<file path="src/rtl/sha3_absorb_sched_pkg.sv">
// Shared types and constants for the encapsulation hash sequencing path.
package hash_ctrl_pkg;

   // Controller states
   typedef enum logic [2:0] {
      IDLE,
      FILL,
      PAD,
      PERM,
      WAIT,
      FINISH
   } state_t;

   // Rate geometry: one 1088-bit block is 68 packed 16-bit words
   localparam int RATE_WORDS = 68;
   localparam int WORD_BITS  = 16;
   localparam int RATE_BITS  = RATE_WORDS * WORD_BITS;

   // Pad bytes inserted by the datapath (domain byte on the first pad word, end bit on the last block)
   localparam logic [7:0] PAD_FIRST_BYTE = 8'h06;
   localparam logic [7:0] PAD_LAST_BYTE  = 8'h80;

endpackage

</file>
<file path="src/rtl/sha3_absorb_sched_rate_word_counter.sv">
// Counts words shifted into the rate buffer for the block being assembled.
module rate_word_counter #(
   parameter int RATE_WORDS = 68,
   parameter int CNT_W      = 7
) (
   input  logic clk,
   input  logic rst_n,
   input  logic clr,
   input  logic inc,
   output logic full
);

   localparam logic [CNT_W-1:0] LAST_CNT = CNT_W'(RATE_WORDS - 1);

   logic [CNT_W-1:0] cnt;

   // full marks the increment that brings the count to RATE_WORDS, so the
   // controller can leave on the same edge that stores the last word
   assign full = inc && (cnt == LAST_CNT);

   // Word count; clear has priority over increment
   always_ff @(posedge clk or negedge rst_n) begin
      // NOTE: state registers use non-blocking assignments so every flop samples pre-edge values.
      if (!rst_n) begin
         cnt <= '0;
      end else if (clr) begin
         cnt <= '0;
      end else if (inc) begin
         cnt <= cnt + CNT_W'(1);
      end
   end

endmodule

</file>
<file path="src/rtl/sha3_absorb_sched.sv">
// Absorb sequencer: paces message words into the rate buffer, pads the tail
// and issues one permutation request per 1088-bit block.
module sha3_absorb_sched #(
   parameter int RATE_WORDS = hash_ctrl_pkg::RATE_WORDS,
   parameter int MAX_BLOCKS = 4,
   parameter int CNT_W      = 7
) (
   input  logic       clk,
   input  logic       rst_n,
   input  logic       start,
   input  logic       abort,
   input  logic       in_valid,
   input  logic       in_last,
   output logic       in_ready,
   output logic       buf_clr,
   output logic       buf_shift,
   output logic       buf_zero,
   output logic       pad_first,
   output logic       perm_start,
   output logic       perm_first,
   output logic       perm_fin,
   input  logic       perm_done,
   output logic       busy,
   output logic       done,
   output logic       err,
   output logic [2:0] blk_cnt
);

   import hash_ctrl_pkg::*;

   localparam logic [2:0] MAX_BLK = 3'(MAX_BLOCKS);

   state_t state;
   logic   first_f;   // next permutation is the first of the message
   logic   end_f;     // last message word has been accepted
   logic   fin_f;     // block being assembled is the final padded block
   logic   pad_seen;  // a pad word has already been shifted for this message
   logic   wc_clr;
   logic   wc_full;
   logic   blk_ovf;

   // A fifth block would overflow the message limit
   assign blk_ovf = (blk_cnt == MAX_BLK);
   assign busy    = (state != IDLE);

   // Word counter restarts on a new message, after each block and on abort
   assign wc_clr = abort || (state == PERM) || ((state == IDLE) && start);

   rate_word_counter #(
      .RATE_WORDS (RATE_WORDS),
      .CNT_W      (CNT_W)
   ) u_wcnt (
      .clk   (clk),
      .rst_n (rst_n),
      .clr   (wc_clr),
      .inc   (buf_shift),
      .full  (wc_full)
   );

   // Buffer and permutation controls decoded from the current state
   always_comb begin
      // NOTE: every output gets a default first so no path through the case infers a latch.
      in_ready   = 1'b0;
      buf_clr    = 1'b0;
      buf_shift  = 1'b0;
      buf_zero   = 1'b0;
      pad_first  = 1'b0;
      perm_start = 1'b0;
      perm_first = 1'b0;
      perm_fin   = 1'b0;
      done       = 1'b0;
      if (abort) begin
         buf_clr = 1'b1;
      end else begin
         case (state)
            IDLE: begin
               buf_clr = start;
            end
            FILL: begin
               in_ready  = 1'b1;
               buf_shift = in_valid;
            end
            PAD: begin
               buf_shift = 1'b1;
               buf_zero  = 1'b1;
               pad_first = !pad_seen;
            end
            PERM: begin
               if (!blk_ovf) begin
                  perm_start = 1'b1;
                  perm_first = first_f;
                  perm_fin   = fin_f;
               end
            end
            FINISH: begin
               done = 1'b1;
            end
            default: begin
               done = 1'b0;
            end
         endcase
      end
   end

   // Sequencing state, block count and message flags
   always_ff @(posedge clk or negedge rst_n) begin
      if (!rst_n) begin
         state    <= IDLE;
         blk_cnt  <= '0;
         err      <= 1'b0;
         first_f  <= 1'b0;
         end_f    <= 1'b0;
         fin_f    <= 1'b0;
         pad_seen <= 1'b0;
      end else if (abort) begin
         state <= IDLE;
      end else begin
         case (state)
            IDLE: begin
               if (start) begin
                  blk_cnt  <= '0;
                  err      <= 1'b0;
                  first_f  <= 1'b1;
                  end_f    <= 1'b0;
                  fin_f    <= 1'b0;
                  pad_seen <= 1'b0;
                  state    <= FILL;
               end
            end
            FILL: begin
               if (in_valid) begin
                  if (in_last) begin
                     end_f <= 1'b1;
                  end
                  if (wc_full) begin
                     state <= PERM;
                  end else if (in_last) begin
                     state <= PAD;
                  end
               end
            end
            PAD: begin
               pad_seen <= 1'b1;
               if (wc_full) begin
                  fin_f <= 1'b1;
                  state <= PERM;
               end
            end
            PERM: begin
               if (blk_ovf) begin
                  err   <= 1'b1;
                  state <= IDLE;
               end else begin
                  blk_cnt <= blk_cnt + 3'd1;
                  state   <= WAIT;
               end
            end
            WAIT: begin
               if (perm_done) begin
                  first_f <= 1'b0;
                  if (fin_f) begin
                     state <= FINISH;
                  end else if (end_f) begin
                     state <= PAD;
                  end else begin
                     state <= FILL;
                  end
               end
            end
            FINISH: begin
               state <= IDLE;
            end
            default: begin
               state <= IDLE;
            end
         endcase
      end
   end

endmodule

</file>
<file path="config.mk">
export PLATFORM = asap7
export DESIGN_NAME = sha3_absorb_sched
export DESIGN_NICKNAME = d
export VERILOG_FILES = /design/src/rtl/sha3_absorb_sched_pkg.sv /design/src/rtl/sha3_absorb_sched_rate_word_counter.sv /design/src/rtl/sha3_absorb_sched.sv
export SDC_FILE = /design/constraint.sdc
export NUM_CORES = 1
export LEC_CHECK = 0
export BUFFER_PORTS_ARGS = -buffer_cell BUFx3_ASAP7_75t_R
export CORE_MARGIN = 1.5
export CORE_UTILIZATION = 61
export CORNER = BC
export DETAILED_ROUTE_END_ITERATION = 8
export GPL_TIMING_DRIVEN = 0
export PLACE_DENSITY = 0.86
export SETUP_SLACK_MARGIN = 50.0
export SYNTH_ARGS = -nofsm -noshare
export SYNTH_HDL_FRONTEND = slang
export SYNTH_SLANG_ARGS = --single-unit
</file>
<file path="constraint.sdc">
# times in ps, capacitances in fF
create_clock -name clk -period 350 [get_ports clk]
set_input_delay 17.5 -clock clk [delete_from_list [all_inputs] [get_ports clk]]
set_output_delay 17.5 -clock clk [all_outputs]
set_load 5 [all_outputs]
</file>
<file path="asap7_excerpts/config.mk">
# From asap7/config.mk (excerpt)
# A value set with ?= is a default, which the design's own settings replace.
export DONT_USE_CELLS          = *x1p*_ASAP7* *xp*_ASAP7*
export DONT_USE_CELLS          += SDF* ICG*
export IO_PLACER_H             ?= M4
export IO_PLACER_V             ?= M5
export PLACE_DENSITY ?= 0.60
export MIN_ROUTING_LAYER       ?= M2
export MIN_CLK_ROUTING_LAYER   ?= M4
export MAX_ROUTING_LAYER       ?= M7
</file>
<file path="asap7_excerpts/tech.lef">
# From asap7/lef/asap7_tech_1x_201209.lef (excerpt)
LAYER M2
  TYPE ROUTING ;
  DIRECTION HORIZONTAL ;
  WIDTH 0.018 ;
  PITCH 0.045 0.036 ;
END M2
LAYER M3
  TYPE ROUTING ;
  DIRECTION VERTICAL ;
  PITCH 0.036 ;
  WIDTH 0.018 ;
END M3
LAYER M4
  TYPE ROUTING ;
  DIRECTION HORIZONTAL ;
  PITCH 0.048 ;
  WIDTH 0.024 ;
END M4
LAYER M5
  TYPE ROUTING ;
  DIRECTION VERTICAL ;
  PITCH 0.048 ;
  WIDTH 0.024 ;
END M5
LAYER M6
  TYPE ROUTING ;
  DIRECTION HORIZONTAL ;
  PITCH 0.064 ;
  WIDTH 0.032 ;
END M6
LAYER M7
  TYPE ROUTING ;
  DIRECTION VERTICAL ;
  PITCH 0.064 ;
  WIDTH 0.032 ;
  TYPE ROUTING ;
  DIRECTION VERTICAL ;
END M7
# From asap7/lef/asap7sc7p5t_28_R_1x_220121a.lef (excerpt)
SITE asap7sc7p5t
  CLASS CORE ;
  SIZE 0.054 BY 0.270 ;
END asap7sc7p5t
</file>
<file path="asap7_excerpts/setRC.tcl">
# From asap7/setRC.tcl (excerpt)
# kohm/um and fF/um, for estimates until the routed wires are extracted.
set_layer_rc -layer M2 -resistance 4.62311E-02 -capacitance 1.84542E-01
set_layer_rc -layer M3 -resistance 3.63251E-02 -capacitance 1.53955E-01
set_layer_rc -layer M4 -resistance 2.03083E-02 -capacitance 1.89434E-01
set_layer_rc -layer M5 -resistance 1.93005E-02 -capacitance 1.71593E-01
set_layer_rc -layer M6 -resistance 1.18619E-02 -capacitance 1.76146E-01
set_layer_rc -layer M7 -resistance 1.25311E-02 -capacitance 1.47030E-01
set_wire_rc -signal -resistance 3.23151E-02 -capacitance 1.73323E-01
set_wire_rc -clock -resistance 5.13971E-02 -capacitance 1.44549E-01
</file>
<file path="asap7_excerpts/cells.lib">
/* Parts of the Liberty data used for synthesis and timing (excerpt, values as in the source).
   Cells: for some kinds of gate, the type with the most total area after synthesis of run 1. Some
   cells of the worst setup path after layout of run 1 are included. Delay tables are given for some
   arcs of that path. All files have the units and conditions of the first. Everything else is left
   out. */
/* asap7/lib/NLDM/asap7sc7p5t_INVBUF_RVT_FF_nldm_220122.lib.gz */
library (asap7sc7p5t_INVBUF_RVT_FF_nldm_211120) {
  delay_model : table_lookup;
  capacitive_load_unit (1,ff);
  leakage_power_unit : "1pW";
  time_unit : "1ps";
  voltage_unit : "1V";
  nom_temperature : 0;
  nom_voltage : 0.77;
  operating_conditions (PVT_0P77V_0C) {
    process : 1;
    temperature : 0;
    voltage : 0.77;
  }
  lu_table_template (delay_template_7x7_x1) {
    variable_1 : input_net_transition;
    variable_2 : total_output_net_capacitance;
  }
  cell (BUFx12f_ASAP7_75t_R) {
    area : 0.26244;
    pin (Y) {
      direction : output;
      function : "A";
      timing () {
        related_pin : "A";
        timing_sense : positive_unate;
        timing_type : combinational;
        cell_fall (delay_template_7x7_x1) {
          index_1 ("5, 10, 20, 40, 80, 160, 320");
          index_2 ("5.76, 11.52, 23.04, 46.08, 92.16, 184.32, 368.64");
          values ( \
            "12.252, 13.9989, 16.9135, 22.1278, 31.9075, 51.2091, 89.6831", \
            "13.8548, 15.603, 18.5397, 23.7199, 33.5404, 52.8436, 91.3182", \
            "16.8647, 18.6264, 21.5805, 26.7748, 36.5894, 55.8234, 94.3049", \
            "21.2243, 23.0763, 26.1282, 31.413, 41.3017, 60.529, 99.0054", \
            "27.3667, 29.3252, 32.5475, 37.9913, 47.9343, 67.343, 105.668", \
            "35.987, 38.1467, 41.6004, 47.2449, 57.2506, 76.5994, 115.15", \
            "48.4865, 50.9096, 54.6943, 60.816, 71.0482, 90.4158, 128.824" \
          );
        }
      }
    }
    pin (A) {
      direction : input;
      capacitance : 2.60175;
    }
  }
  cell (INVx1_ASAP7_75t_R) {
    area : 0.04374;
    leakage_power () {
      value : 32.6162;
    }
    pin (Y) {
      direction : output;
      function : "!A";
    }
    pin (A) {
      direction : input;
      capacitance : 0.683716;
    }
  }
  cell (INVx8_ASAP7_75t_R) {
    area : 0.1458;
    pin (Y) {
      direction : output;
      function : "!A";
      timing () {
        related_pin : "A";
        timing_sense : negative_unate;
        timing_type : combinational;
        cell_rise (delay_template_7x7_x1) {
          index_1 ("5, 10, 20, 40, 80, 160, 320");
          index_2 ("5.76, 11.52, 23.04, 46.08, 92.16, 184.32, 368.64");
          values ( \
            "5.28048, 7.30787, 11.3043, 19.2407, 35.0625, 66.6967, 129.996", \
            "6.68606, 8.97572, 12.9183, 20.9408, 36.749, 68.373, 131.627", \
            "8.6711, 11.6708, 16.4188, 24.4003, 40.1267, 71.7103, 134.922", \
            "11.428, 15.3896, 21.6578, 31.1134, 47.2568, 78.7504, 142.284", \
            "15.2648, 20.6938, 28.9572, 41.5859, 60.7764, 92.5831, 155.666", \
            "20.8922, 27.9583, 39.0621, 55.9863, 81.3736, 119.553, 183.224", \
            "29.3425, 38.6881, 53.3725, 75.8073, 109.883, 160.739, 237.3" \
          );
        }
      }
    }
    pin (A) {
      direction : input;
      capacitance : 5.12139;
    }
  }
}
/* asap7/lib/NLDM/asap7sc7p5t_OA_RVT_FF_nldm_211120.lib.gz */
library (asap7sc7p5t_OA_RVT_FF_nldm_211120) {
  cell (OA21x2_ASAP7_75t_R) {
    area : 0.10206;
    leakage_power () {
      value : 118.393;
    }
    pin (Y) {
      direction : output;
      function : "(A1 * B) + (A2 * B)";
    }
    pin (A1) {
      direction : input;
      capacitance : 0.618357;
    }
    pin (A2) {
      direction : input;
      capacitance : 0.64849;
    }
    pin (B) {
      direction : input;
      capacitance : 0.636321;
    }
  }
}
/* asap7/lib/NLDM/asap7sc7p5t_SIMPLE_RVT_FF_nldm_211120.lib.gz */
library (asap7sc7p5t_SIMPLE_RVT_FF_nldm_250407) {
  cell (AND3x1_ASAP7_75t_R) {
    area : 0.08748;
    cell_leakage_power : 64.4823;
    leakage_power () {
      value : 64.4823;
    }
    pin (Y) {
      direction : output;
      function : "(A * B * C)";
    }
    pin (A) {
      direction : input;
      capacitance : 0.653322;
    }
    pin (B) {
      direction : input;
      capacitance : 0.612447;
    }
    pin (C) {
      direction : input;
      capacitance : 0.645417;
    }
  }
  cell (NAND2x1_ASAP7_75t_R) {
    area : 0.08748;
    cell_leakage_power : 73.0228;
    leakage_power () {
      value : 73.0228;
    }
    pin (Y) {
      direction : output;
      function : "(!A) + (!B)";
    }
    pin (A) {
      direction : input;
      capacitance : 1.07898;
    }
    pin (B) {
      direction : input;
      capacitance : 1.08055;
    }
  }
}
/* asap7/lib/NLDM/asap7sc7p5t_SEQ_RVT_FF_nldm_220123.lib */
library (asap7sc7p5t_SEQ_RVT_FF_nldm_220123) {
  cell (DFFASRHQNx1_ASAP7_75t_R) {
    area : 0.37908;
    leakage_power () {
      value : 190.671;
    }
    pin (QN) {
      direction : output;
      function : "IQN";
    }
    pin (CLK) {
      direction : input;
      capacitance : 0.503152;
    }
    pin (D) {
      direction : input;
      capacitance : 0.623429;
    }
    pin (RESETN) {
      direction : input;
      capacitance : 0.802909;
    }
    pin (SETN) {
      direction : input;
      capacitance : 1.16446;
    }
    ff (IQN,IQNN) {
      clear : "!SETN";
      clocked_on : "CLK";
      next_state : "!D";
      preset : "!RESETN";
    }
  }
}
</file>
### Cells and area after synthesis of run 1, for the excerpt's cell types

Instances and area
* DFFASRHQNx1: count 18, area of all instances 6.823 µm²
* AND3x1: count 14, area of all instances 1.225 µm²
* NAND2x1: count 12, area of all instances 1.050 µm²
* OA21x2: count 9, area of all instances 0.919 µm²
* INVx1: count 19, area of all instances 0.831 µm²
* BUFx12f: count 1, area of all instances 0.262 µm²
* INVx8: count 1, area of all instances 0.146 µm²
* other types (21): count 62, area of all instances 6.328 µm²
* total: count 136, area of all instances 17.583 µm²

### Worst setup path after layout of run 1, arc by arc

Extracted parasitics: loads include the wires, and delays are computed at the effective capacitance, not at the whole load.

* path kind: register -> output
* launch clock arrival: 32.0 ps

Arcs
* DFFASRHQNx1: timing arc CLK to QN, transitions rise to fall, wire delay to the input 0.0 ps, input slew 20.4 ps, load capacitance 2.70 fF, cell delay 50.3 ps, arrival at the output 82.2 ps
* BUFx12f: timing arc A to Y, transitions fall to fall, wire delay to the input 0.2 ps, input slew 26.3 ps, load capacitance 13.67 fF, cell delay 20.0 ps, arrival at the output 102.4 ps
* INVx8: timing arc A to Y, transitions fall to rise, wire delay to the input 1.3 ps, input slew 12.3 ps, load capacitance 6.65 fF, cell delay 7.3 ps, arrival at the output 111.1 ps
* AND3x1: timing arc A to Y, transitions rise to rise, wire delay to the input 0.5 ps, input slew 9.3 ps, load capacitance 4.20 fF, cell delay 27.6 ps, arrival at the output 139.3 ps
* AND3x1: timing arc B to Y, transitions rise to rise, wire delay to the input 0.4 ps, input slew 30.3 ps, load capacitance 3.21 fF, cell delay 29.0 ps, arrival at the output 168.7 ps
* AND2x2: timing arc B to Y, transitions rise to rise, wire delay to the input 0.2 ps, input slew 24.4 ps, load capacitance 1.02 fF, cell delay 18.7 ps, arrival at the output 187.6 ps
* BUFx3: timing arc A to Y, transitions rise to rise, wire delay to the input 0.1 ps, input slew 7.5 ps, load capacitance 5.17 fF, cell delay 16.1 ps, arrival at the output 203.7 ps

* arrival: 204.2 ps
* required time: 332.5 ps
* setup slack: 128.3 ps

==> flow_summary.json, run 1 <==
{
  "cts_tree": "built",
  "cts_buffer_depth": 2,
  "setup_ws_ps": 128,
  "layout_commonest_cell": "BUFx3",
  "fillCellCount": 133,
  "clk_pin_slew_worst_paths_ps": 21,
  "globalplace.congestion": 0.537,
  "wl_um": 353,
  "power_density_mw_per_mm2": 15600,
  "dpl.hpwl_um": 278,
  "syn_to_final_growth_pct": 22.6,
  "insertion_delay_ps": 32,
  "drive_gt1_share_pct": 32.0,
  "ant_nets": 0,
  "synth-seq-cells": 18,
  "layout_common_cells": "BUFx3 (21), INVx1 (19), DFFASRHQNx1 (18), TIEHIx1 (18), AND3x1 (14)",
  "n_antenna_cell": 0,
  "fin_area_um2": 21.5,
  "start_util_pct": 64.1,
  "drtIter0Drc": 29,
  "yosysWarningCount": 1,
  "max_slew_margin_pct": 81.9,
  "die-area_um2": 70.0,
  "worstPathRequired_ps": 333,
  "swShare_pct": 45.5,
  "clock_skew_ps": 2.27,
  "total_power_uw": 336,
  "viasPerCell": 6.52,
  "comb_power_share_pct": 65.8,
  "avgSynthCellArea_um2": 0.129,
  "p_int_uw": 183,
  "seq_power_share_pct": 24.1,
  "synthCells": 136,
  "maxCapViolations": 0,
  "place_area_um2": 21.2,
  "yosysSeqAreaShare_pct": 38.8,
  "ios": 21,
  "cp-end-kind": "primary output",
  "post-route-period-util_pct": 63.4,
  "start_kind": "flip-flop",
  "setup-tns-final_ps": 0,
  "cp.arrival_ps": 204,
  "ir_drop_mv": 7.39,
  "portBuffers": 20,
  "crit_top_cell": "AND3x1",
  "cts_root_buf": "BUFx2",
  "crit_type": "flip-flop to primary output",
  "multi_input_area_um2": 9.03,
  "max_slew.worst_pin.slew_ps": 57.9,
  "firstDrtPassIters": 2,
  "switchingPower_uw": 153,
  "hp-class": "input port to async pin",
  "fin_crit_ps": 222,
  "track_usage_pct": 6.44,
  "power.leakage_uw": 0.0118,
  "slew_violations": 0,
  "max_stage_delay_ps": 50,
  "h-tree-depth": 1,
  "die_x_um": 8.37,
  "yosysUniqueCellTypes": 28,
  "grt_pass1_wl_um": 581,
  "overflow": 0,
  "p_clk_share_pct": 10.0,
  "coreArea_um2": 27.4,
  "cts_buffers": 3,
  "vias": 1408,
  "rsz0062_at_grt": "no",
  "syn_area_um2": 17.6,
  "clock-sinks": 18,
  "grt_pass1_vias": 1285,
  "chipHeight_um": 8.37,
  "fin_nets": 187,
  "rows": 19,
  "setup-violations-final": 0,
  "wl_per_cell_um": 1.63,
  "max_freq_mhz": 4510,
  "worstPathMaxFanout": 10,
  "remaining_drc_errors": 0,
  "cts_setup_buffers": 0,
  "place_ws_ps": 142,
  "grt_max_degree": 19,
  "cp_slowest_cell": "DFFASRHQNx1",
  "status": "complete, no violations",
  "final-hold-violation-count": 0,
  "crit_chain": "BUFx12f, INVx8, AND3x1, AND3x1, AND2x2, BUFx3",
  "seqCellArea_um2": 6.82,
  "timing.hold.ws_ps": 11.7
}
-- critical path, delay by kind of cell (launching register included) --
family                 cells  cell delay [ps]
flip-flops                 1               50
buffers and inverters      3               43
AND/OR/NAND/NOR            3               75
-- synthesized netlist by cell type --
master | instances | area, um2
OR2x2 | 2 | 0.175
OA211x2 | 4 | 0.467
NOR3x1 | 1 | 0.160
TIEHIx1 | 1 | 0.0437
AND2x2 | 8 | 0.700
AO32x1 | 6 | 0.700
OAI21x1 | 5 | 0.583
NOR2x1 | 3 | 0.262
INVx1 | 19 | 0.831
BUFx12f | 1 | 0.262
OR4x2 | 1 | 0.117
XNOR2x1 | 1 | 0.175
INVx8 | 1 | 0.146
AND3x1 | 14 | 1.22
AND2x4 | 1 | 0.146
OAI22x1 | 1 | 0.146
OA21x2 | 9 | 0.919
AO22x1 | 1 | 0.131
BUFx6f | 1 | 0.146
OR3x1 | 6 | 0.525
BUFx2 | 3 | 0.219
AO21x1 | 8 | 0.700
NAND2x1 | 12 | 1.05
OR4x1 | 4 | 0.408
BUFx3 | 1 | 0.0875
DFFASRHQNx1 | 18 | 6.82
AND4x1 | 2 | 0.204
OR5x1 | 2 | 0.233
-- flip-flops by register name, indices dropped and copies added (netlist names) --
register and cells:
blk_cnt 3, end_f 1, err 1, fin_f 1, first_f 1, pad_seen 1
state 3, u_wcnt.cnt 7
-- what timing repair did --
item | 4_1_cts | 5_1_grt
resized for setup | 0 | 0
hold endpoints to repair | 18 | 0
hold buffers | 2 | 0
-- metal layers --
metal	GRT usage [%]	vias to the layer above	wire length (um)
M3	13.7	97	182
M1	-	538	-
M2	13.3	755	117
M6	0	0	0
M5	2.06	0	13
M4	2.26	18	39
M7	0	-	0
-- per-stage QoR --
step	instances	util [%]
CTS	216	78.6
global placement	211	77.2
floorplan	153	-
detailed placement	211	77.2
finish	216	78.6
global route	216	78.6
-- kinds of logic after synthesis --
logic type      after synthesis  synth area share, %
simple gates                 56                 29.6
xor+xnor                      1                0.995
other cells                   1                0.249
compound gates               34                 20.7
buf+inv                      26                 9.62
flops                        18                 38.8
-- final timing paths --
kind	cells after the start	to	slack [ps]	start
max reg2reg	8	u_wcnt.cnt[6]	139	state[1]
min	3	fin_f	12	rst_n
max in group asynchronous	3	u_wcnt.cnt[5]	325	rst_n
max	6	perm_first	128	state[1]
min reg2reg	1	pad_seen	39	pad_seen
min in group clk	4	state[0]	13	in_last
-- cell type report --
class                      count  share of cell area (%)
buffer                         6                    3.32
clock buffer                   3                    1.01
inverter                      20                    4.53
multi-input combinational     91                    41.9
sequential                    18                    31.7
tap                           38                    5.14
tie                           18                    3.65
timing repair buffer          22                    8.80
-- power groups by stage --
stage,clock (uW),combinational (uW),sequential (uW)
floorplan,0,180,81.6
global placement,0,217,82.3
detailed placement,0,219,82.8
CTS,34.3,221,81.0
global route,36.9,229,81.6
finish,33.6,221,81.0
Power figures use the tool's default switching activity.
==> inputs of run 2 (changes only) <==
--- a/config.mk
+++ b/config.mk
@@ -7,11 +7,11 @@
 export LEC_CHECK = 0
 export BUFFER_PORTS_ARGS = -buffer_cell BUFx3_ASAP7_75t_R
 export CORE_MARGIN = 1.5
-export CORE_UTILIZATION = 61
+export CORE_UTILIZATION = 51
 export CORNER = BC
 export DETAILED_ROUTE_END_ITERATION = 8
 export GPL_TIMING_DRIVEN = 0
-export PLACE_DENSITY = 0.86
+export PLACE_DENSITY = 0.77
 export SETUP_SLACK_MARGIN = 50.0
 export SYNTH_ARGS = -nofsm -noshare
 export SYNTH_HDL_FRONTEND = slang
==> constraint.sdc (replaced) <==
# times in ps, capacitances in fF
create_clock -name clk -period 190 [get_ports clk]
set_input_delay 9.5 -clock clk [delete_from_list [all_inputs] [get_ports clk]]
set_output_delay 9.5 -clock clk [all_outputs]
set_load 5 [all_outputs]
==> run 2 against run 1 <==
The run now ends with negative setup slack unresolved. Setup slack got worse by 140 ps. Non-clock buffer count is 24 higher. Via count is 11% higher. Clock skew rose by 0.53 ps. Critical path depth grew 2. Core utilization shrank 1.9 points. Cell area rose by 18%. Global-route usage shrank 0.24 points. Critical endpoint is now u_wcnt.cnt[5]. Largest cell class unchanged. Largest power group unchanged.
==> flow_summary.json, run 2 (synthesis gave the netlist of run 1 again) <==
{
  "largest_register": "u_wcnt.cnt",
  "wl_um": 408,
  "globalplace.congestion": 0.488,
  "ant_nets": 0,
  "place_area_um2": 21.6,
  "clock_skew_ps": 2.80,
  "fin_area_um2": 25.3,
  "layout_commonest_cell": "BUFx3",
  "fillCellCount": 167,
  "p_clk_share_pct": 11.3,
  "final_core_util_pct": 76.6,
  "comb_power_share_pct": 70.6,
  "power.leakage_uw": 0.0164,
  "violations": "negative setup slack",
  "seqCellArea_um2": 6.82,
  "firstDrtPassIters": 4,
  "timing.hold.ws_ps": 2.16,
  "swShare_pct": 40.8,
  "n_antenna_cell": 0,
  "vias": 1561,
  "portBuffers": 20,
  "clk_pin_slew_worst_paths_ps": 25,
  "grt_pass1_wl_um": 637,
  "status": "finished, violations left",
  "cp-end-kind": "flip-flop",
  "worstPathMaxFanout": 5,
  "cts_buffer_depth": 2,
  "rows": 21,
  "max_slew_margin_pct": 81.7,
  "final-hold-violation-count": 0,
  "post-route-period-util_pct": 104,
  "largestRegisters": "u_wcnt.cnt x7, blk_cnt x3, state x3",
  "wl_per_cell_um": 1.67,
  "p_int_uw": 478,
  "insertion_delay_ps": 34,
  "fin_crit_ps": 198,
  "setup-tns-final_ps": -39.2,
  "setup_ws_ps": -7.61,
  "h-tree-depth": 1,
  "die_x_um": 8.87,
  "remaining_drc_errors": 0,
  "seq_power_share_pct": 18.0,
  "overflow": 0,
  "hp-class": "input port to async pin",
  "fin_nets": 211,
  "clock-sinks": 18,
  "switchingPower_uw": 330,
  "rsz0062_at_grt": "yes",
  "setup-violations-final": 9,
  "coreArea_um2": 33.1,
  "layout_common_cells": "BUFx3 (37), DFFASRHQNx1 (18), TIEHIx1 (18)",
  "largest_register_ffs": 7,
  "max_slew.worst_pin.slew_ps": 58.5,
  "cts_tree": "built",
  "maxCapViolations": 0,
  "dpl.hpwl_um": 286,
  "slew_violations": 0,
  "chipHeight_um": 8.87,
  "rr_worst_depth": 8,
  "track_usage_pct": 6.20,
  "grt_max_degree": 19,
  "power_density_mw_per_mm2": 31900,
  "die-area_um2": 78.7,
  "max_freq_mhz": 5060,
  "grt_pass1_vias": 1390,
  "ios": 21,
  "syn_to_final_growth_pct": 44.1,
  "multi_input_area_um2": 9.83,
  "cts_buffers": 3,
  "worstPathRequired_ps": 211,
  "viasPerCell": 6.37,
  "crit_type": "flip-flop to flip-flop",
  "cp.arrival_ps": 219,
  "cts_root_buf": "BUFx2",
  "drtIter0Drc": 51,
  "start_util_pct": 53.2,
  "start_kind": "flip-flop",
  "drive_gt1_share_pct": 47.3,
  "ir_drop_mv": 23.0
}
-- run 2: cell count changes in the layout (fill, tap and decap cells not counted), moves of 3 or more --
cell / change
AND2x4: +5
NOR2x1: -3
BUFx3: +16
AND2x2: -5
BUFx6f: +8
INVx1: -5
INVx2: +5
NOR2x2: +3
-- run 2: area by class of cell --
| class | instances | area share, % |
|---|---|---|
| multi-input cells | 91 | 38.8 |
| flip-flops and latches | 18 | 26.9 |
| clock buffers | 4 | 1.55 |
| tie cells | 18 | 3.11 |
| well taps | 42 | 4.83 |
| inverters | 20 | 4.14 |
| plain buffers | 6 | 3.05 |
| repair buffers | 46 | 17.6 |
-- run 2: per-layer routing --
layer | GRT usage [%] | vias up | wire length, um
M5 | 1.24 | 0 | 7
M6 | 0 | 0 | 0
M1 | - | 588 | -
M4 | 1.78 | 9 | 55
M2 | 14.8 | 828 | 146
M3 | 12.3 | 136 | 199
M7 | 0 | - | 0
-- run 2: final timing paths --
kind                           from             to  slack (ps)
max                        state[1]  u_wcnt.cnt[5]          -8
min                           rst_n        first_f           2
max in group asynchronous     rst_n  u_wcnt.cnt[2]         175
min in group clk              start       pad_seen           3
min reg2reg                pad_seen       pad_seen          39
max reg2reg                state[1]  u_wcnt.cnt[5]          -8
-- run 2: metrics by stage --
step	setup slack (ps)	power, uW	cells
global placement	-8.39	564	215
floorplan	-2.54	493	153
finish	-7.61	808	245
global route	-11.0	831	245
detailed placement	-9.36	568	215
CTS	-9.71	756	238
-- run 2: repair_timing --
| item | 4_1_cts | 5_1_grt |
|---|---|---|
| endpoints found under the hold margin | 18 | 0 |
| gates cloned | 0 | 0 |
| endpoints found under the setup margin | 28 | 28 |
| setup buffers | 17 | 7 |
| pin swaps | 10 | 10 |
| gates resized for setup | 14 | 10 |
| hold buffers | 2 | 0 |
-- run 2: power groups by stage --
| stage | clock [uW] | sequential (uW) | combinational (uW) |
|---|---|---|---|
| 6_report | 91.5 | 146 | 571 |
| 5_1_grt | 97.1 | 147 | 587 |
| 4_1_cts | 92.7 | 146 | 518 |
| 3_5_place_dp | 0 | 152 | 416 |
| 3_3_place_gp | 0 | 151 | 413 |
| 2_1_floorplan | 0 | 149 | 344 |
-- run 2: worst max-delay path: stages (launching register included) --
cell and delay [ps]:
DFFASRHQNx1 45, BUFx12 20, INVx8 6, OR3x1 21, AO21x1 17, BUFx6f 14
OR4x1 31, NAND2x1 9, AND3x1 18
==> inputs of run 3 (changes only) <==
==> constraint.sdc (replaced) <==
# times in ps, capacitances in fF
create_clock -name clk -period 180 [get_ports clk]
set_input_delay 9 -clock clk [delete_from_list [all_inputs] [get_ports clk]]
set_output_delay 9 -clock clk [all_outputs]
set_load 5 [all_outputs]
==> run 3 against run 2 <==
The flow still finishes with violations (negative setup slack). Global-route usage rose by 0.21 points. Via count fell by 1.9%. Sequential power grew 5%. Non-clock buffer count fell by 3. Sequential cell count unchanged. Combinational power about the same. Wire length decreased by 3.9%. Setup slack lost 12 ps. First-iteration DRC count is 12% lower. Critical path type unchanged.
==> flow_summary.json, run 3 (synthesis gave the netlist of run 1 again) <==
{
  "slew_violations": 0,
  "portBuffers": 20,
  "final-hold-violation-count": 0,
  "r2r_start": "state[1]",
  "chipHeight_um": 8.87,
  "maxCapViolations": 0,
  "largest_register": "u_wcnt.cnt",
  "max_slew_margin_pct": 80.8,
  "setup-violations-final": 20,
  "power.leakage_uw": 0.0158,
  "vias": 1532,
  "place_ws_ps": -20.2,
  "cts_buffer_depth": 2,
  "violations": "negative setup slack",
  "wl_um": 392,
  "overflow": 0,
  "clock_skew_ps": 2.11,
  "viasPerCell": 6.36,
  "grt_max_degree": 19,
  "worstPathRequired_ps": 203,
  "layout_common_cells": "BUFx3 (36), DFFASRHQNx1 (18), TIEHIx1 (18)",
  "total_power_uw": 792,
  "clk_pin_slew_worst_paths_ps": 22,
  "post-route-period-util_pct": 111,
  "setup-tns-final_ps": -188,
  "worstPathMaxFanout": 7,
  "cts_buffers": 3,
  "cp-end-kind": "flip-flop",
  "clock-sinks": 18,
  "coreArea_um2": 33.1,
  "cts_root_buf": "BUFx2",
  "die_x_um": 8.87,
  "firstDrtPassIters": 2,
  "post-place-cells": 215,
  "start_util_pct": 53.2,
  "cp.arrival_ps": 222,
  "globalplace.congestion": 0.494,
  "max_slew.worst_pin.slew_ps": 61.6,
  "cts_tree": "built",
  "remaining_drc_errors": 0,
  "rr_worst_depth": 8,
  "largestRegisters": "u_wcnt.cnt x7, blk_cnt x3, state x3",
  "final_core_util_pct": 75.2,
  "reg2reg_slack_ps": -19,
  "start_kind": "flip-flop",
  "wl_per_cell_um": 1.63,
  "r2r_end": "u_wcnt.cnt[6]",
  "ir_drop_mv": 20.9,
  "drive_gt1_share_pct": 45.7,
  "rows": 21,
  "syn_to_final_growth_pct": 41.4,
  "h-tree-depth": 1,
  "max_freq_mhz": 5020,
  "final-instance-count-excl-fill": 241,
  "dpl.hpwl_um": 280,
  "ios": 21,
  "ant_nets": 0,
  "status": "finished, violations left",
  "setup_ws_ps": -19.3,
  "track_usage_pct": 6.41,
  "n_antenna_cell": 0,
  "crit_type": "flip-flop to flip-flop",
  "fin_nets": 208,
  "rsz0062_at_grt": "yes",
  "drtIter0Drc": 45,
  "layout_commonest_cell": "BUFx3",
  "power_density_mw_per_mm2": 31900,
  "hp-class": "input port to async pin",
  "largest_register_ffs": 7,
  "grt_pass1_wl_um": 660,
  "insertion_delay_ps": 33,
  "grt_pass1_vias": 1415,
  "fin_crit_ps": 199,
  "die-area_um2": 78.7
}
[run 3: cell count changes in the layout (fill, tap and decap cells not counted)]
cell	before	now
AND2x2	3	2
AND2x4	6	7
AO21x1	6	7
AO21x2	2	1
BUFx3	37	36
BUFx4f	2	1
BUFx6f	9	8
BUFx8	1	0
NAND2x1	11	10
NAND2x2	1	2
NOR2x1	0	1
NOR2x2	3	2
[run 3: layout make-up]
cell class | count | area (um2)
multi-input combinational | 91 | 9.87
tap | 42 | 1.22
clock buffer | 3 | 0.219
fill | 166 | 8.21
timing repair buffer | 43 | 4.11
buffer | 6 | 0.773
inverter | 20 | 1.05
tie | 18 | 0.787
sequential | 18 | 6.82
[run 3: how the worst max path moves through the flow]
| stage | depth (start not counted) | endpoint | from |
|---|---|---|---|
| after floorplan | 8 | u_wcnt.cnt[6] | state[1] |
| after global placement | 8 | u_wcnt.cnt[6] | state[1] |
| after detailed placement | 8 | u_wcnt.cnt[6] | state[1] |
| after CTS | 8 | u_wcnt.cnt[6] | state[1] |
| after global routing | 8 | u_wcnt.cnt[6] | state[1] |
| final | 8 | u_wcnt.cnt[6] | state[1] |
[run 3: routing by layer]
metal  track usage (%)  wire (um)
M7                   0          0
M5                1.99         11
M3                14.0        211
M6                   0          0
M2                13.4        139
M4                1.57         30
[run 3: metrics by stage]
| step | hold slack [ps] | instance area, um2 |
|---|---|---|
| final | 0.340 | 24.9 |
| after global routing | 3.42 | 24.9 |
| after detailed placement | 12.7 | 21.7 |
| after floorplan | -7.90 | 18.7 |
| after global placement | 12.7 | 21.7 |
| after CTS | 2.62 | 24.4 |
[run 3: power breakdown]
part / switching (uW) / total, uW / internal [uW] / leakage [uW]
clock network: 44.5 / 67.3 / 22.8 / 0.000130
logic: 278 / 571 / 292 / 0.0138
registers: 15.2 / 154 / 139 / 0.00187
total: 338 / 792 / 454 / 0.0158
[run 3: critical path: stages, from the launching register on]
cell         delay (ps)
DFFASRHQNx1          45
BUFx12               20
INVx8                 6
OR3x1                23
AO21x1               18
BUFx6f               15
OR5x1                33
XNOR2x1              12
AND2x4               14
[run 3: repair_timing]
item / in CTS / in global routing
endpoints found under the setup margin: 30 / 28
endpoints found under the hold margin: 18 / 0
setup buffers: 19 / 2
resized for setup: 15 / 5
hold buffers: 2 / 0
pin swaps: 8 / 8
